File: config.mk
export PLATFORM = asap7
export DESIGN_NAME = iprf_wr_arb
export DESIGN_NICKNAME = d
export VERILOG_FILES = /design/src/rtl/iprf_wr_arb.sv
export SDC_FILE = /design/constraint.sdc
export NUM_CORES = 1
export LEC_CHECK = 0
export BUFFER_PORTS_ARGS = -buffer_cell BUFx2_ASAP7_75t_R
export CELL_PAD_IN_SITES_DETAIL_PLACEMENT = 1
export CELL_PAD_IN_SITES_GLOBAL_PLACEMENT = 1
export CORE_ASPECT_RATIO = 0.7
export CORE_UTILIZATION = 47
export CORNER = BC
export DETAILED_ROUTE_END_ITERATION = 8
export PLACE_DENSITY_LB_ADDON = 0.1
export SYNTH_ARGS = -nofsm -noshare
export SYNTH_HDL_FRONTEND = slang
export SYNTH_SLANG_ARGS = --single-unit
File: constraint.sdc
# times in ps, capacitances in fF
create_clock -name clk -period 278 [get_ports clk]
set_input_delay 13.9 -clock clk [delete_from_list [all_inputs] [get_ports clk]]
set_output_delay 13.9 -clock clk [all_outputs]
set_load 2 [all_outputs]
File: src/rtl/iprf_wr_arb.sv
// iprf_wr_arb
// Shares the single integer-PRF write port among NUM_REQ result producers.
// Each producer owns a DEPTH-entry FIFO; a round-robin scheduler drains at most
// one entry per cycle into a registered write packet that feeds the PRF write,
// ROB completion and result tracking. Flush discards everything still queued.
// A per-producer wait counter raises a sticky starvation flag at MAX_WAIT.
//
// Ports
//   clk, reset           clock, synchronous active-high reset
//   flush                discard all queued results, restart round-robin at 0
//   wr_block             write port reserved this cycle, no grant
//   req_valid/req_ready  per-producer push handshake
//   req_pdst/data/robid  per-producer payload, slice i = [i*W +: W]
//   wr_valid/pdst/data/robid/src  registered write packet (src one-hot)
//   busy                 any FIFO non-empty or packet valid
//   starve_err           sticky per-producer starvation flag
module iprf_wr_arb #(
   parameter int NUM_REQ  = 3,
   parameter int DEPTH    = 2,
   parameter int DATA_W   = 32,
   parameter int PDST_W   = 6,
   parameter int ROBID_W  = 5,
   parameter int MAX_WAIT = 16
) (
   input  logic                       clk,
   input  logic                       reset,
   input  logic                       flush,
   input  logic                       wr_block,
   input  logic [NUM_REQ-1:0]         req_valid,
   output logic [NUM_REQ-1:0]         req_ready,
   input  logic [NUM_REQ*PDST_W-1:0]  req_pdst,
   input  logic [NUM_REQ*DATA_W-1:0]  req_data,
   input  logic [NUM_REQ*ROBID_W-1:0] req_robid,
   output logic                       wr_valid,
   output logic [PDST_W-1:0]          wr_pdst,
   output logic [DATA_W-1:0]          wr_data,
   output logic [ROBID_W-1:0]         wr_robid,
   output logic [NUM_REQ-1:0]         wr_src,
   output logic                       busy,
   output logic [NUM_REQ-1:0]         starve_err
);

   localparam int CNT_W  = $clog2(DEPTH) + 1;
   localparam int SEL_W  = (DEPTH > 1) ? $clog2(DEPTH) : 1;
   localparam int IDX_W  = $clog2(NUM_REQ);
   localparam int WAIT_W = $clog2(MAX_WAIT + 1);
   localparam int ENT_W  = PDST_W + DATA_W + ROBID_W;

   logic [NUM_REQ-1:0]       nonempty;
   logic [NUM_REQ-1:0]       push;
   logic [NUM_REQ-1:0]       pop;
   logic [NUM_REQ-1:0]       wait_max;
   logic [NUM_REQ*ENT_W-1:0] head_flat;
   logic                     grant;
   logic [IDX_W-1:0]         rr_ptr;
   logic [IDX_W-1:0]         winner;
   logic [ENT_W-1:0]         win_ent;
   logic [2*NUM_REQ-1:0]     rot;
   int                       off_idx;
   int                       sum_idx;

   // Pointers wrap modulo DEPTH, which need not be a power of two.
   function automatic logic [CNT_W-1:0] ptr_inc(input logic [CNT_W-1:0] p);
      return (p == CNT_W'(DEPTH - 1)) ? '0 : p + 1'b1;
   endfunction

   // ---- per-producer FIFO and wait counter ----
   for (genvar g = 0; g < NUM_REQ; g++) begin : g_req
      logic [ENT_W-1:0]  mem [DEPTH];
      logic [CNT_W-1:0]  count;
      logic [CNT_W-1:0]  rd_ptr;
      logic [CNT_W-1:0]  wr_ptr;
      logic [WAIT_W-1:0] wait_cnt;

      // Ready looks only at the current count: a full FIFO popped this cycle
      // still refuses the push.
      assign req_ready[g] = !reset && !flush && (count < CNT_W'(DEPTH));
      assign push[g]      = req_valid[g] && req_ready[g];
      assign nonempty[g]  = (count != '0);
      assign wait_max[g]  = (wait_cnt == WAIT_W'(MAX_WAIT));
      assign head_flat[g*ENT_W +: ENT_W] = mem[rd_ptr[SEL_W-1:0]];

      always_ff @(posedge clk) begin
         if (push[g])
            mem[wr_ptr[SEL_W-1:0]] <= {req_pdst[g*PDST_W +: PDST_W],
                                       req_data[g*DATA_W +: DATA_W],
                                       req_robid[g*ROBID_W +: ROBID_W]};
      end

      always_ff @(posedge clk) begin
         if (reset || flush) begin
            count    <= '0;
            rd_ptr   <= '0;
            wr_ptr   <= '0;
            wait_cnt <= '0;
         end else begin
            if (push[g])
               wr_ptr <= ptr_inc(wr_ptr);
            if (pop[g])
               rd_ptr <= ptr_inc(rd_ptr);
            if (push[g] && !pop[g])
               count <= count + 1'b1;
            else if (pop[g] && !push[g])
               count <= count - 1'b1;
            if (!nonempty[g] || pop[g])
               wait_cnt <= '0;
            else if (!wait_max[g])
               wait_cnt <= wait_cnt + 1'b1;
         end
      end
   end

   // ---- round-robin pick ----
   // Rotate the non-empty mask so rr_ptr lands at bit 0, then take the
   // lowest set bit; the winner is that offset added back to rr_ptr.
   always_comb begin
      rot     = {nonempty, nonempty} >> rr_ptr;
      grant   = 1'b0;
      off_idx = 0;
      for (int k = NUM_REQ - 1; k >= 0; k--) begin
         if (rot[k]) begin
            grant   = 1'b1;
            off_idx = k;
         end
      end
      sum_idx = int'(rr_ptr) + off_idx;
      if (sum_idx >= NUM_REQ)
         sum_idx = sum_idx - NUM_REQ;
      winner = IDX_W'(sum_idx);
      if (flush || wr_block)
         grant = 1'b0;
   end

   always_comb begin
      pop     = '0;
      win_ent = '0;
      for (int k = 0; k < NUM_REQ; k++) begin
         if (grant && (winner == IDX_W'(k))) begin
            pop[k]  = 1'b1;
            win_ent = head_flat[k*ENT_W +: ENT_W];
         end
      end
   end

   // ---- registered write packet ----
   // Without a grant only wr_valid drops; the payload fields keep their
   // last value.
   always_ff @(posedge clk) begin
      if (reset) begin
         wr_valid <= 1'b0;
         wr_pdst  <= '0;
         wr_data  <= '0;
         wr_robid <= '0;
         wr_src   <= '0;
         rr_ptr   <= '0;
      end else if (flush) begin
         wr_valid <= 1'b0;
         rr_ptr   <= '0;
      end else if (grant) begin
         wr_valid                     <= 1'b1;
         {wr_pdst, wr_data, wr_robid} <= win_ent;
         wr_src                       <= pop;
         rr_ptr <= (winner == IDX_W'(NUM_REQ - 1)) ? '0 : winner + 1'b1;
      end else begin
         wr_valid <= 1'b0;
      end
   end

   // Starvation flags survive flush; only reset clears them.
   always_ff @(posedge clk) begin
      if (reset)
         starve_err <= '0;
      else
         starve_err <= starve_err | wait_max;
   end

   assign busy = (|nonempty) | wr_valid;

   // A producer must not present a result while its FIFO refuses it.
   a_no_push_when_full : assert property (@(posedge clk) disable iff (reset || flush)
      ((req_valid & ~req_ready) == '0));

endmodule

# Yosys cells after proc, flatten, opt, wreduce, memory -nomap -nowiden
# Memory sizes are Yosys's and may differ from the RTL's. A register that Yosys moved wholly into a read port is not among the register bits.
# Cells that the tools add are included.
# word_totals
output_inout_bits	54
ram_bits	258
n_memories	3
regBits	85
input_bits	136
word_cells	144
# memory_table
name	depth	width	read_ports	rd_clocked_by_memory_dff	wr	line	text
g_req[0].mem	2	43	1	1	1	69	logic [ENT_W-1:0] mem [DEPTH];
g_req[1].mem	2	43	1	1	1	69	
g_req[2].mem	2	43	1	1	1	69	
# op_classes
muxes	40
bitwise_logic	3
order_cmp	4
n_eq_ne	11
n_addsub	18
n_reduce_logical	45
shift	1
# ops
op	count
43-bit 2-to-1 mux	3
32-bit 2-to-1 mux	2
3-bit by 32-bit adder with 32-bit output	1
32-bit by 3-bit greater-or-equal comparator with 1-bit output (second input constant)	1
2-bit 2-to-1 mux	15
2-bit by 1-bit adder with 2-bit output (second input constant)	10
1-bit 2-to-1 mux	20
1-bit logical AND	16
5-bit by 1-bit adder with 5-bit output (second input constant)	3
5-bit equality test (second input constant)	3
2-bit by 1-bit equality test with 1-bit output (second input constant)	7
2-bit nonzero test	6
1-bit zero test	11
2-bit OR reduction	4
2-bit by 1-bit subtractor with 2-bit output (second input constant)	4
2-bit less-than comparator (second input constant)	3
6-bit by 2-bit right shift with 3-bit output	1
1-bit logical OR	5
3-bit OR	1
3-bit OR reduction	1
2-bit equality test (second input constant)	1
2-bit zero test	1
2-bit AND reduction	1
1-bit NOT	1
1-bit OR	1

# Longest topological paths before layout
# Gate-level depths: netlist of run 1.
# logic_depth
ltp_word	14
depth_mapped	9
depth_no_buf	6

# Worst setup path after synthesis of run 1
# Ideal clock, no wire load.
# synth_path
path_type	flip-flop to flip-flop
from	register g_req[1].count[1]
to	register wr_data[0]
setup_slack_ps	46.8
path_stages_with_launch	10
period_less_slack_ps	231.2
path_buffers	3
t_arrival_ps	215.9
required_time_ps	262.7
path_cell_list	DFFHQNx1 > AND2x4 > AO21x1 > AO32x1 > BUFx6f > OR3x1 > BUFx6f > NOR2x2 > BUFx6f > AO32x2
# synth_via
elab_chain_cells	13
word_cells_on_any_way	23
cone_classes	2 x add/sub; 1 x order compare; 2 x eq/ne; 1 x shift; 11 x mux; 6 x reduce/logical
# synth_rtl
item	line	text
from (decl)	70	logic [CNT_W-1:0] count;
from (signal assigned)	102	count <= count + 1'b1;
from (signal assigned)	104	count <= count - 1'b1;
2-bit nonzero test (*)	79	assign nonempty[g] = (count != '0);
6-bit by 2-bit right shift with 3-bit output (*)	117	rot = {nonempty, nonempty} >> rr_ptr;
2-bit 2-to-1 mux	121	if (rot[k]) begin
32-bit 2-to-1 mux (2 in series)	121	
3-bit by 32-bit adder with 32-bit output	126	sum_idx = int'(rr_ptr) + off_idx;
32-bit by 3-bit greater-or-equal comparator with 1-bit output / 2-bit by 1-bit subtractor with 2-bit output (equally long branches)	127, 128	
2-bit 2-to-1 mux	127	if (sum_idx >= NUM_REQ)
2-bit zero test	138	if (grant && (winner == IDX_W'(k))) begin
1-bit logical AND	138	
43-bit 2-to-1 mux (3 in series)	138	
to (signal assigned)	161	{wr_pdst, wr_data, wr_robid} <= win_ent;
to (decl)	36	output logic [DATA_W-1:0] wr_data,
# Mark *: on every way between the ends. The rest lies on a longest branch, timed or not.
# A chain may end at the register's enable or synchronous reset.

# Worst setup path in the final report of run 1
# layout_path
from	register g_req[0].count[1]
to	memory g_req[0].mem[1][20] (netlist name)
# layout_via
elab_chain_cells	5
# layout_rtl
item	line	text
from (decl)	70	
from (signal assigned)	102	
from (signal assigned)	104	
2-bit less-than comparator	77	assign req_ready[g] = !reset && !flush && (count < CNT_W'(DEPTH));
1-bit logical AND	77	
1-bit logical AND	78	assign push[g] = req_valid[g] && req_ready[g];
1-bit 2-to-1 mux	84	if (push[g])
1-bit 2-to-1 mux (implied by the code)	85	mem[wr_ptr[SEL_W-1:0]] <= {req_pdst[g*PDST_W +: PDST_W],
to (decl)	69	
# Every way passes these cells.

==> reports/qor.csv, run 1 <==
stage,metric,value,unit
synth,Commonest cells post-synth,"AO21x1 (346), DFFHQNx1 (340), NOR2x1 (333)",
timing,unrepaired setup endpoints after global routing,no,
worst_hold_path,hold crit path type,input port to flop,
detailed_routing,Avg WL per Cell,2.38,um
clock_tree,Post-CTS Setup Bufs,0,
timing,Slew HR,29.1,%
placement,DP Wirelength,3520,um
clock_tree,root buffer cell,BUFx8,
synth,Synth Area per Inst,0.130,um2
cells_and_area,Layout area overhead,32.8,%
detailed_routing,drt initial violations,456,
cells_and_area,flip-flop and latch area,99.2,um2
grt,largest net degree at the start of global routing,87,
cells_and_area,layout cell share with drive strength beyond 1,43.1,%
cells_and_area,filler cell count,3545,
grt,vias in the first global route,15514,
outcome,status,"finished, violations left",
grt,overall routing resource usage,11.9,%
cells_and_area,post-route design area,284,um2
synth,register area share after synthesis,46.4,%
timing,final hold vios,2,
power_and_ir_drop,LEAKAGE,169,nW
critical_path,worst r2r path cells,6,
placement,Port Buffer Count,189,
power_and_ir_drop,internal power,3.85,mW
floorplanning,Initial Utilization,47.9,%
timing,Final Cycle Share,91.0,%
timing,final setup vio count,0,
outcome,failing checks,negative hold slack,
detailed_routing,drt drc,0,
timing,fmax,3950,MHz
timing,Hold Slack,-2.64,ps
clock_tree,CTS H-tree depth,1,
power_and_ir_drop,Psw,1.44,mW
timing,fin. max-slew vios,0,
detailed_routing,Vias/cell,6.88,
floorplanning,row cnt,65,
synth,#FFs+latches synth,340,
synth,"top cells by area, synth","DFFHQNx1 (46%), AO21x1 (14%), NOR2x1 (14%)",
detailed_routing,final wirelength,6210,um
power_and_ir_drop,Logic pwr share,25.2,%
worst_hold_path,WHS Path Cells,4,
clock_tree,clock sink count,340,
floorplanning,Chip Width,27.5,um
synth,Post-Syn Nets,1782,
detailed_routing,First-pass DRT Iterations,4,
power_and_ir_drop,clock group share of total power,25.0,%
floorplanning,Die Area,545,um2
synth,"Primary FF master, synth",DFFHQNx1,
synth,Post-Syn Area,214,um2
job,Max Cap Violations,0,
synth,top cell type's share of synthesized area,46.4,%
critical_path,Worst Path Arrival,318,ps
synth,most frequent cell after synthesis,AO21x1,
timing,Setup Total Neg Slack,0,ps
clock_tree,CTS buffer count,18,
timing,clk_skew,6.56,ps
synth,Syn Inst Count,1646,
clock_tree,worst skew pair latency,69,ps
power_and_ir_drop,sw frac,27.3,%
clock_tree,CTS tree,built,
grt,first-pass GRT wire length,8260,um
floorplanning,I/O pins,190,
cells_and_area,fin nets,2574,
clock_tree,clk buf depth,3,
cells_and_area,Multi-input gate area,99.2,um2
power_and_ir_drop,worst ir drop on vdd,7040,uV
detailed_routing,post-route ant nets,0,
cells_and_area,ANT cells,0,
critical_path,Setup crit start kind,flop,
detailed_routing,via count,17976,
synth,cell taking the most area after synthesis,DFFHQNx1,
placement,placed cell area,229,um2
critical_path,CP endpoint kind,flop,
grt,GRT overflow,0,
timing,actual slew at the worst max-slew pin,227,ps
critical_path,Setup CP Type,flop to flop,
placement,placer congestion estimate,0.559,
floorplanning,Die Y,19.8,um
synth,Synth async-reset ratio,0,%
clock_tree,Clock transition at path regs,14,ps
power_and_ir_drop,power density cells,18600,mW/mm2
critical_path,crit-path max FO,86,
critical_path,Worst Path Required,343,ps
floorplanning,CORE AREA,446,um2
timing,fin crit period,253,ps
synth,Synth Warn #,1,
power_and_ir_drop,sequential power share,49.8,%
synth,synth unique cells,27,
==> worst max-delay path: stages, from the launching register on <==
cell,delay [ps]
DFFHQNx1,51
AND2x2,22
AND3x2,24
BUFx24,23
NOR2x1,21
AO21x1,21
BUFx2,16
==> flip-flops by register name, indices dropped and copies added (netlist names), named ones only <==
name            count
g_req.rd_ptr        3
wr_valid            1
wr_robid            5
wr_data            32
wr_src              3
g_req.count         6
g_req.mem         258
wr_pdst             6
g_req.wait_cnt     15
g_req.wr_ptr        3
starve_err          3
rr_ptr              2
==> worst paths after layout <==
path / from / to / slack (ps)
worst max-delay path: g_req[0].count[1] / g_req[0].mem[1][20] / 25
worst min-delay path: reset / starve_err[1] / -3
worst max register to register: g_req[0].count[1] / g_req[0].mem[1][20] / 25
worst min register to register: starve_err[1] / starve_err[1] / 37
==> power by group through the flow <==
stage / logic [mW] / registers [mW] / clock network, mW
final: 1.33 / 2.64 / 1.32
after global routing: 1.39 / 2.65 / 1.37
after CTS: 1.17 / 2.63 / 1.33
after detailed placement: 0.968 / 2.69 / 0
after global placement: 0.959 / 2.68 / 0
after floorplan: 0.795 / 2.66 / 0
==> per-layer routing <==
layer | wire (um) | global-route usage, %
M3 | 2910 | 22.5
M7 | 0 | 0
M4 | 609 | 2.59
M5 | 220 | 2.54
M6 | 0 | 0
M2 | 2470 | 30.3
==> kinds of logic after synthesis <==
family	synth area share, %
DFF	46.4
xor gates and xnor gates	1.20
buffers and inverters	7.27
AOI/OAI and AO/OA	24.3
and+or+nand+nor	20.8
==> stage by stage <==
stage               total power [mW]  hold slack, ps  utilization, %  worst slack (ps)  cells
floorplan                       3.46            17.5               -              46.8   1646
global placement                3.64            30.4            51.2              44.8   1919
detailed placement              3.65            30.6            51.2              40.8   1919
CTS                             5.12           -40.9            59.2              42.5   2341
global route                    5.41           -4.43            63.6              26.3   2612
finish                          5.29           -2.64            63.6              25.1   2612
==> cells in the final DEF, fill, tap and decap left out, types with 4 or more instances in the layout <==
master / Yosys / final
AO32x2: 30 / 30
NOR2x1: 333 / 331
OA211x2: 9 / 9
BUFx3: 4 / 19
OR3x1: 7 / 6
XNOR2x2: 8 / 8
OAI21x1: 7 / 7
AND3x1: 24 / 20
AND4x1: 4 / 4
AOI21x1: 49 / 49
DFFHQNx1: 340 / 337
AO221x1: 35 / 35
NAND2x1: 94 / 94
BUFx2: 109 / 858
AND2x2: 39 / 39
BUFx16f: 0 / 16
AOI211x1: 9 / 9
AO32x1: 6 / 6
OA21x2: 25 / 25
INVx1: 149 / 148
AO21x1: 346 / 346
XOR2x2: 8 / 8
BUFx6f: 5 / 18
AND3x2: 0 / 4
==> final cells by class <==
type	count	area share, %
multi-input combinational	1039	35.0
sequential	340	34.9
timing repair buffer	890	23.7
clock buffer	31	2.46
inverter	149	2.30
tap	163	1.67
==> repair_timing <==
| item | CTS | global route |
|---|---|---|
| hold endpoints to repair | 275 | 129 |
| setup endpoints to repair | 0 | 0 |
| resized for setup | 0 | 0 |
| hold buffers | 391 | 271 |
Note: power is estimated with default switching activity, not from simulation.
==> inputs of run 2 (changes only) <==
--- a/config.mk
+++ b/config.mk
@@ -9,8 +9,10 @@
 export CELL_PAD_IN_SITES_DETAIL_PLACEMENT = 1
 export CELL_PAD_IN_SITES_GLOBAL_PLACEMENT = 1
 export CORE_ASPECT_RATIO = 0.7
-export CORE_UTILIZATION = 47
+export CORE_UTILIZATION = 48
 export CORNER = BC
+export CTS_BUF_LIST = BUFx4_ASAP7_75t_R
+export CTS_CLUSTER_DIAMETER = 5
 export DETAILED_ROUTE_END_ITERATION = 8
 export PLACE_DENSITY_LB_ADDON = 0.1
 export SYNTH_ARGS = -nofsm -noshare
==> run 2 against run 1 <==
Compared with the run above:
- critical path type unchanged
- critical path depth unchanged
- non-clock buffer count grew 135
- worst hold slack improved by 6.0 ps
- fmax decreased by 6.7%
- final cell count rose by 7.5%
- clock skew up 1.7 ps
- the flow now finishes without violations
- setup slack got worse by 18 ps
- critical endpoint is now wr_data[3]
- design area rose by 4.1%
- global-route usage grew 1.1 points
- total power is 4.0% higher
- combinational power up 8%
==> reports/qor.csv, run 2 (same netlist as run 1, synthesis figures left out) <==
stage,metric,value,unit
timing,Setup Total Neg Slack,0,ps
power_and_ir_drop,Logic pwr share,25.9,%
critical_path,CP endpoint kind,flop,
critical_path,Worst Path Required,351,ps
grt,M3 Use GR,24.7,%
power_and_ir_drop,worst ir drop on vdd,4530,uV
power_and_ir_drop,power density cells,18600,mW/mm2
grt,M4 global-route usage,3.68,%
placement,placer congestion estimate,0.545,
detailed_routing,First-pass DRT Iterations,4,
timing,fin. max-slew vios,0,
cells_and_area,most frequent cells in the layout,"BUFx2 (987), AO21x1 (346), DFFHQNx1 (337), NOR2x1 (331), INVx1 (148)",
power_and_ir_drop,sw frac,28.8,%
clock_tree,Clock transition at path regs,15,ps
grt,vias in the first global route,16165,
timing,Final Cycle Share,97.5,%
grt,first-pass GRT wire length,8760,um
timing,Slew HR,42.6,%
clock_tree,worst skew pair latency,78,ps
floorplanning,Chip Width,27.2,um
job,Max Cap Violations,0,
floorplanning,I/O pins,190,
cells_and_area,ANT cells,0,
power_and_ir_drop,internal power,3.92,mW
grt,grt peak-use layer,M2,
cells_and_area,layout cell share with drive strength beyond 1,47.4,%
placement,DP Wirelength,3560,um
cells_and_area,post-route design area,295,um2
detailed_routing,Vias/cell,6.95,
clock_tree,clock sink count,340,
worst_hold_path,hold crit path type,input port to flop,
cells_and_area,filler cell count,3675,
cells_and_area,max reg flops,258,
floorplanning,CORE AREA,442,um2
clock_tree,Post-CTS Setup Bufs,0,
timing,unrepaired setup endpoints after global routing,no,
cells_and_area,Post-Route Utilization,66.9,%
timing,clk_skew,8.21,ps
power_and_ir_drop,clock group share of total power,25.9,%
power_and_ir_drop,LEAKAGE,175,nW
timing,fin crit period,271,ps
floorplanning,row cnt,65,
detailed_routing,post-route ant nets,0,
clock_tree,CTS H-tree depth,2,
grt,largest net degree at the start of global routing,93,
timing,final hold vios,0,
clock_tree,CTS tree,built,
detailed_routing,Avg WL per Cell,2.60,um
timing,final setup vio count,0,
critical_path,crit-path max FO,92,
detailed_routing,drt initial violations,423,
timing,actual slew at the worst max-slew pin,184,ps
timing,fmax,3690,MHz
critical_path,Worst Path Arrival,344,ps
detailed_routing,via count,19516,
placement,dpl cells,1918,
placement,placed cell area,228,um2
critical_path,Setup crit start kind,flop,
detailed_routing,final wirelength,7310,um
clock_tree,clk buf depth,3,
floorplanning,Die Y,19.7,um
grt,GRT overflow,0,
clock_tree,CTS buffer count,56,
detailed_routing,drt drc,0,
grt,GRT M2 Usage,32.2,%
floorplanning,Die Area,535,um2
cells_and_area,Post-Layout Cell Count,2809,
grt,overall routing resource usage,13.0,%
placement,Port Buffer Count,189,
clock_tree,root buffer cell,BUFx4,
outcome,status,"finished, final reports clean",
cells_and_area,fin nets,2747,
floorplanning,Initial Utilization,48.4,%
power_and_ir_drop,Psw,1.59,mW
critical_path,Setup CP Type,flop to flop,
cells_and_area,Layout area overhead,38.3,%
timing,Hold Slack,3.37,ps
cells_and_area,"commonest non-fill, non-tap cell in the layout",BUFx2,
power_and_ir_drop,sequential power share,48.2,%
-- run 2: cell count changes in the layout (fill, tap and decap cells not counted), sizes merged --
| cell | before | now |
|---|---|---|
| INV | 149 | 159 |
| BUF | 921 | 1108 |
-- run 2: path summary, 6_finish.rpt --
check | startpoint | end | slack (ps) | cells after the start
hold / removal | reset | starve_err[1] | 3 | 5
setup reg to reg | g_req[1].count[1] | wr_data[3] | 7 | 6
hold reg to reg | starve_err[2] | starve_err[2] | 37 | 1
setup / recovery | g_req[1].count[1] | wr_data[3] | 7 | 6
-- run 2: power groups by stage --
| stage | clock network, mW | registers (mW) | logic (mW) |
|---|---|---|---|
| 6_report | 1.43 | 2.65 | 1.43 |
| 5_1_grt | 1.48 | 2.67 | 1.47 |
| 4_1_cts | 1.39 | 2.63 | 1.17 |
| 3_5_place_dp | 0 | 2.69 | 0.976 |
| 3_3_place_gp | 0 | 2.69 | 0.967 |
| 2_1_floorplan | 0 | 2.66 | 0.795 |
-- run 2: what timing repair did --
action	CTS	global route
resized for setup	0	0
hold buffers	403	395
hold endpoints to repair	288	169
-- run 2: critical path: stages (launching register included) --
cell and delay (ps):
DFFHQNx1 50, AND2x4 25, AND4x1 20, OR3x2 31, BUFx24 29, AO221x1 42, AO32x2 27
-- run 2: metal layers --
metal  routed length [um]  share of wire, %  up-vias
M5                    268               3.7        2
M6                      0                 0        0
M2                   2650                36    10549
M1                      -                 -     7352
M4                    721               9.9      276
M3                   3670                50     1337
M7                      0                 0        -
-- run 2: final cells by class --
type	instances	area (um2)	share of cell area [%]
multi-input combinational	1039	99.2	33.6
sequential	340	99.2	33.6
timing repair buffer	1025	76.7	26.0
clock buffer	83	8.47	2.87
inverter	149	6.53	2.21
tap	163	4.75	1.61
clock inverter	10	0.583	0.197
-- run 2: per-stage QoR --
stage	power [mW]	setup WS, ps
after global placement	3.65	37.2
final	5.51	6.89
after CTS	5.20	33.9
after global routing	5.62	6.75
after floorplan	3.46	46.8
after detailed placement	3.66	31.7
==> inputs of run 3 (changes only) <==
--- a/config.mk
+++ b/config.mk
@@ -15,6 +15,7 @@
 export CTS_CLUSTER_DIAMETER = 5
 export DETAILED_ROUTE_END_ITERATION = 8
 export PLACE_DENSITY_LB_ADDON = 0.1
+export REMOVE_ABC_BUFFERS = 1
 export SYNTH_ARGS = -nofsm -noshare
 export SYNTH_HDL_FRONTEND = slang
 export SYNTH_SLANG_ARGS = --single-unit
==> run 3 against run 2 <==
Compared with the run above:
- fmax is 0.79% higher
- wire length is 5.1% lower
- total power is 1.9% lower
- critical endpoint is now wr_robid[1]
- largest power group unchanged
==> reports/qor.csv, run 3 (same netlist as run 1, synthesis figures left out) <==
stage,metric,value,unit
outcome,status,"finished, final reports clean",
job,Max Cap Violations,0,
floorplanning,CORE AREA,442,um2
power_and_ir_drop,worst ir drop on vdd,4450,uV
grt,vias in the first global route,16549,
detailed_routing,final wirelength,6930,um
timing,final setup vio count,0,
critical_path,Critical Path Max Stage Delay,51,ps
power_and_ir_drop,power density cells,18300,mW/mm2
timing,Final Cycle Share,96.8,%
power_and_ir_drop,Psw,1.55,mW
floorplanning,I/O pins,190,
clock_tree,worst skew pair latency,79,ps
detailed_routing,Vias/cell,6.85,
detailed_routing,Routed M3 length,3710,um
power_and_ir_drop,sw frac,28.7,%
power_and_ir_drop,LEAKAGE,175,nW
floorplanning,Die Y,19.7,um
cells_and_area,fin nets,2758,
clock_tree,hold buffer count at cts,407,
detailed_routing,M2 wire length,2360,um
detailed_routing,drt drc,0,
detailed_routing,First-pass DRT Iterations,4,
placement,pre-CTS WS,29.3,ps
floorplanning,Die Area,535,um2
timing,Slew HR,51.9,%
clock_tree,Post-CTS Setup Bufs,0,
timing,fin. max-slew vios,0,
critical_path,crit-path max FO,92,
cells_and_area,post-route design area,296,um2
cells_and_area,most frequent cells in the layout,"BUFx2 (985), AO21x1 (346), DFFHQNx1 (337), NOR2x1 (331), INVx1 (148)",
power_and_ir_drop,sequential power share,49.0,%
critical_path,CP endpoint kind,flop,
detailed_routing,M4 routed WL,596,um
timing,slack of the critical path,9.01,ps
timing,actual slew at the worst max-slew pin,154,ps
grt,first-pass GRT wire length,8540,um
detailed_routing,Avg WL per Cell,2.46,um
placement,dpl cells,1930,
grt,overall routing resource usage,12.4,%
power_and_ir_drop,internal power,3.85,mW
cells_and_area,layout cell share with drive strength beyond 1,47.5,%
power_and_ir_drop,clock group share of total power,25.3,%
cells_and_area,"commonest non-fill, non-tap cell in the layout",BUFx2,
timing,final hold vios,0,
cells_and_area,max reg flops,258,
placement,placer congestion estimate,0.549,
detailed_routing,via count,19291,
detailed_routing,drt initial violations,400,
clock_tree,CTS H-tree depth,2,
clock_tree,clock sink count,340,
timing,fmax,3720,MHz
cells_and_area,Post-Route Utilization,66.9,%
cells_and_area,Layout area overhead,38.3,%
timing,clk_skew,7.63,ps
cells_and_area,ANT cells,0,
critical_path,Worst path slowest cell,DFFHQNx1,
critical_path,Worst Path Arrival,340,ps
floorplanning,Initial Utilization,48.4,%
timing,unrepaired setup endpoints after global routing,no,
timing,fin crit period,269,ps
worst_hold_path,hold crit path type,input port to flop,
clock_tree,clk buf depth,3,
power_and_ir_drop,Logic pwr share,25.6,%
clock_tree,CTS tree,built,
critical_path,worst-path cell chain,"AND2x2, AND4x1, OR3x2, BUFx24, AO221x1, AO32x2",
placement,DP Wirelength,3190,um
detailed_routing,post-route ant nets,0,
floorplanning,Chip Width,27.2,um
critical_path,Setup CP Type,flop to flop,
floorplanning,row cnt,65,
placement,Port Buffer Count,189,
critical_path,Worst Path Required,349,ps
cells_and_area,Post-Layout Cell Count,2817,
clock_tree,post-CTS sizing,0,
grt,GRT overflow,0,
timing,Hold Slack,4.20,ps
clock_tree,Clock transition at path regs,14,ps
grt,largest net degree at the start of global routing,93,
placement,placed cell area,229,um2
critical_path,Setup crit start kind,flop,
clock_tree,CTS buffer count,57,
clock_tree,root buffer cell,BUFx4,
run 3: layer usage:
metal | vias up | track usage (%)
M1 | 7371 | -
M2 | 10438 | 27.7
M3 | 1216 | 26.6
M4 | 264 | 2.73
M5 | 2 | 3.06
M6 | 0 | 0
M7 | - | 0
run 3: cell type report:
| class | instances | area (um2) |
|---|---|---|
| Fill cell | 3667 | 146 |
| Multi-Input combinational cell | 1039 | 99.2 |
| Sequential cell | 340 | 99.2 |
| Timing Repair Buffer | 1035 | 77.3 |
| Clock buffer | 74 | 7.55 |
| Inverter | 149 | 6.53 |
| Tap cell | 163 | 4.75 |
| Clock inverter | 17 | 0.991 |
run 3: path summary, 6_finish.rpt:
kind                          end               from  cells after the start  slack, ps
max                   wr_robid[1]  g_req[0].count[1]                      6          9
min          g_req[0].wait_cnt[3]              flush                      5          4
max reg2reg           wr_robid[1]  g_req[0].count[1]                      6          9
min reg2reg         starve_err[1]      starve_err[1]                      1         37
run 3: power by group through the flow:
stage / Clock, mW / Sequential [mW] / Combinational (mW)
global placement: 0 / 2.68 / 0.938
global route: 1.43 / 2.66 / 1.43
floorplan: 0 / 2.66 / 0.799
detailed placement: 0 / 2.68 / 0.947
finish: 1.37 / 2.65 / 1.38
CTS: 1.34 / 2.63 / 1.14
run 3: critical path: cells and delay by family, from the launching register on:
family          cells  cell delay, ps
compound gates      2              68
flops               1              51
buf+inv             1              27
simple gates        3              76
run 3: through the flow:
stage / TNS (ps) / power (mW)
floorplan: -29215 / 3.46
global placement: 0 / 3.62
detailed placement: 0 / 3.63
CTS: 0 / 5.11
global route: 0 / 5.52
finish: 0 / 5.40
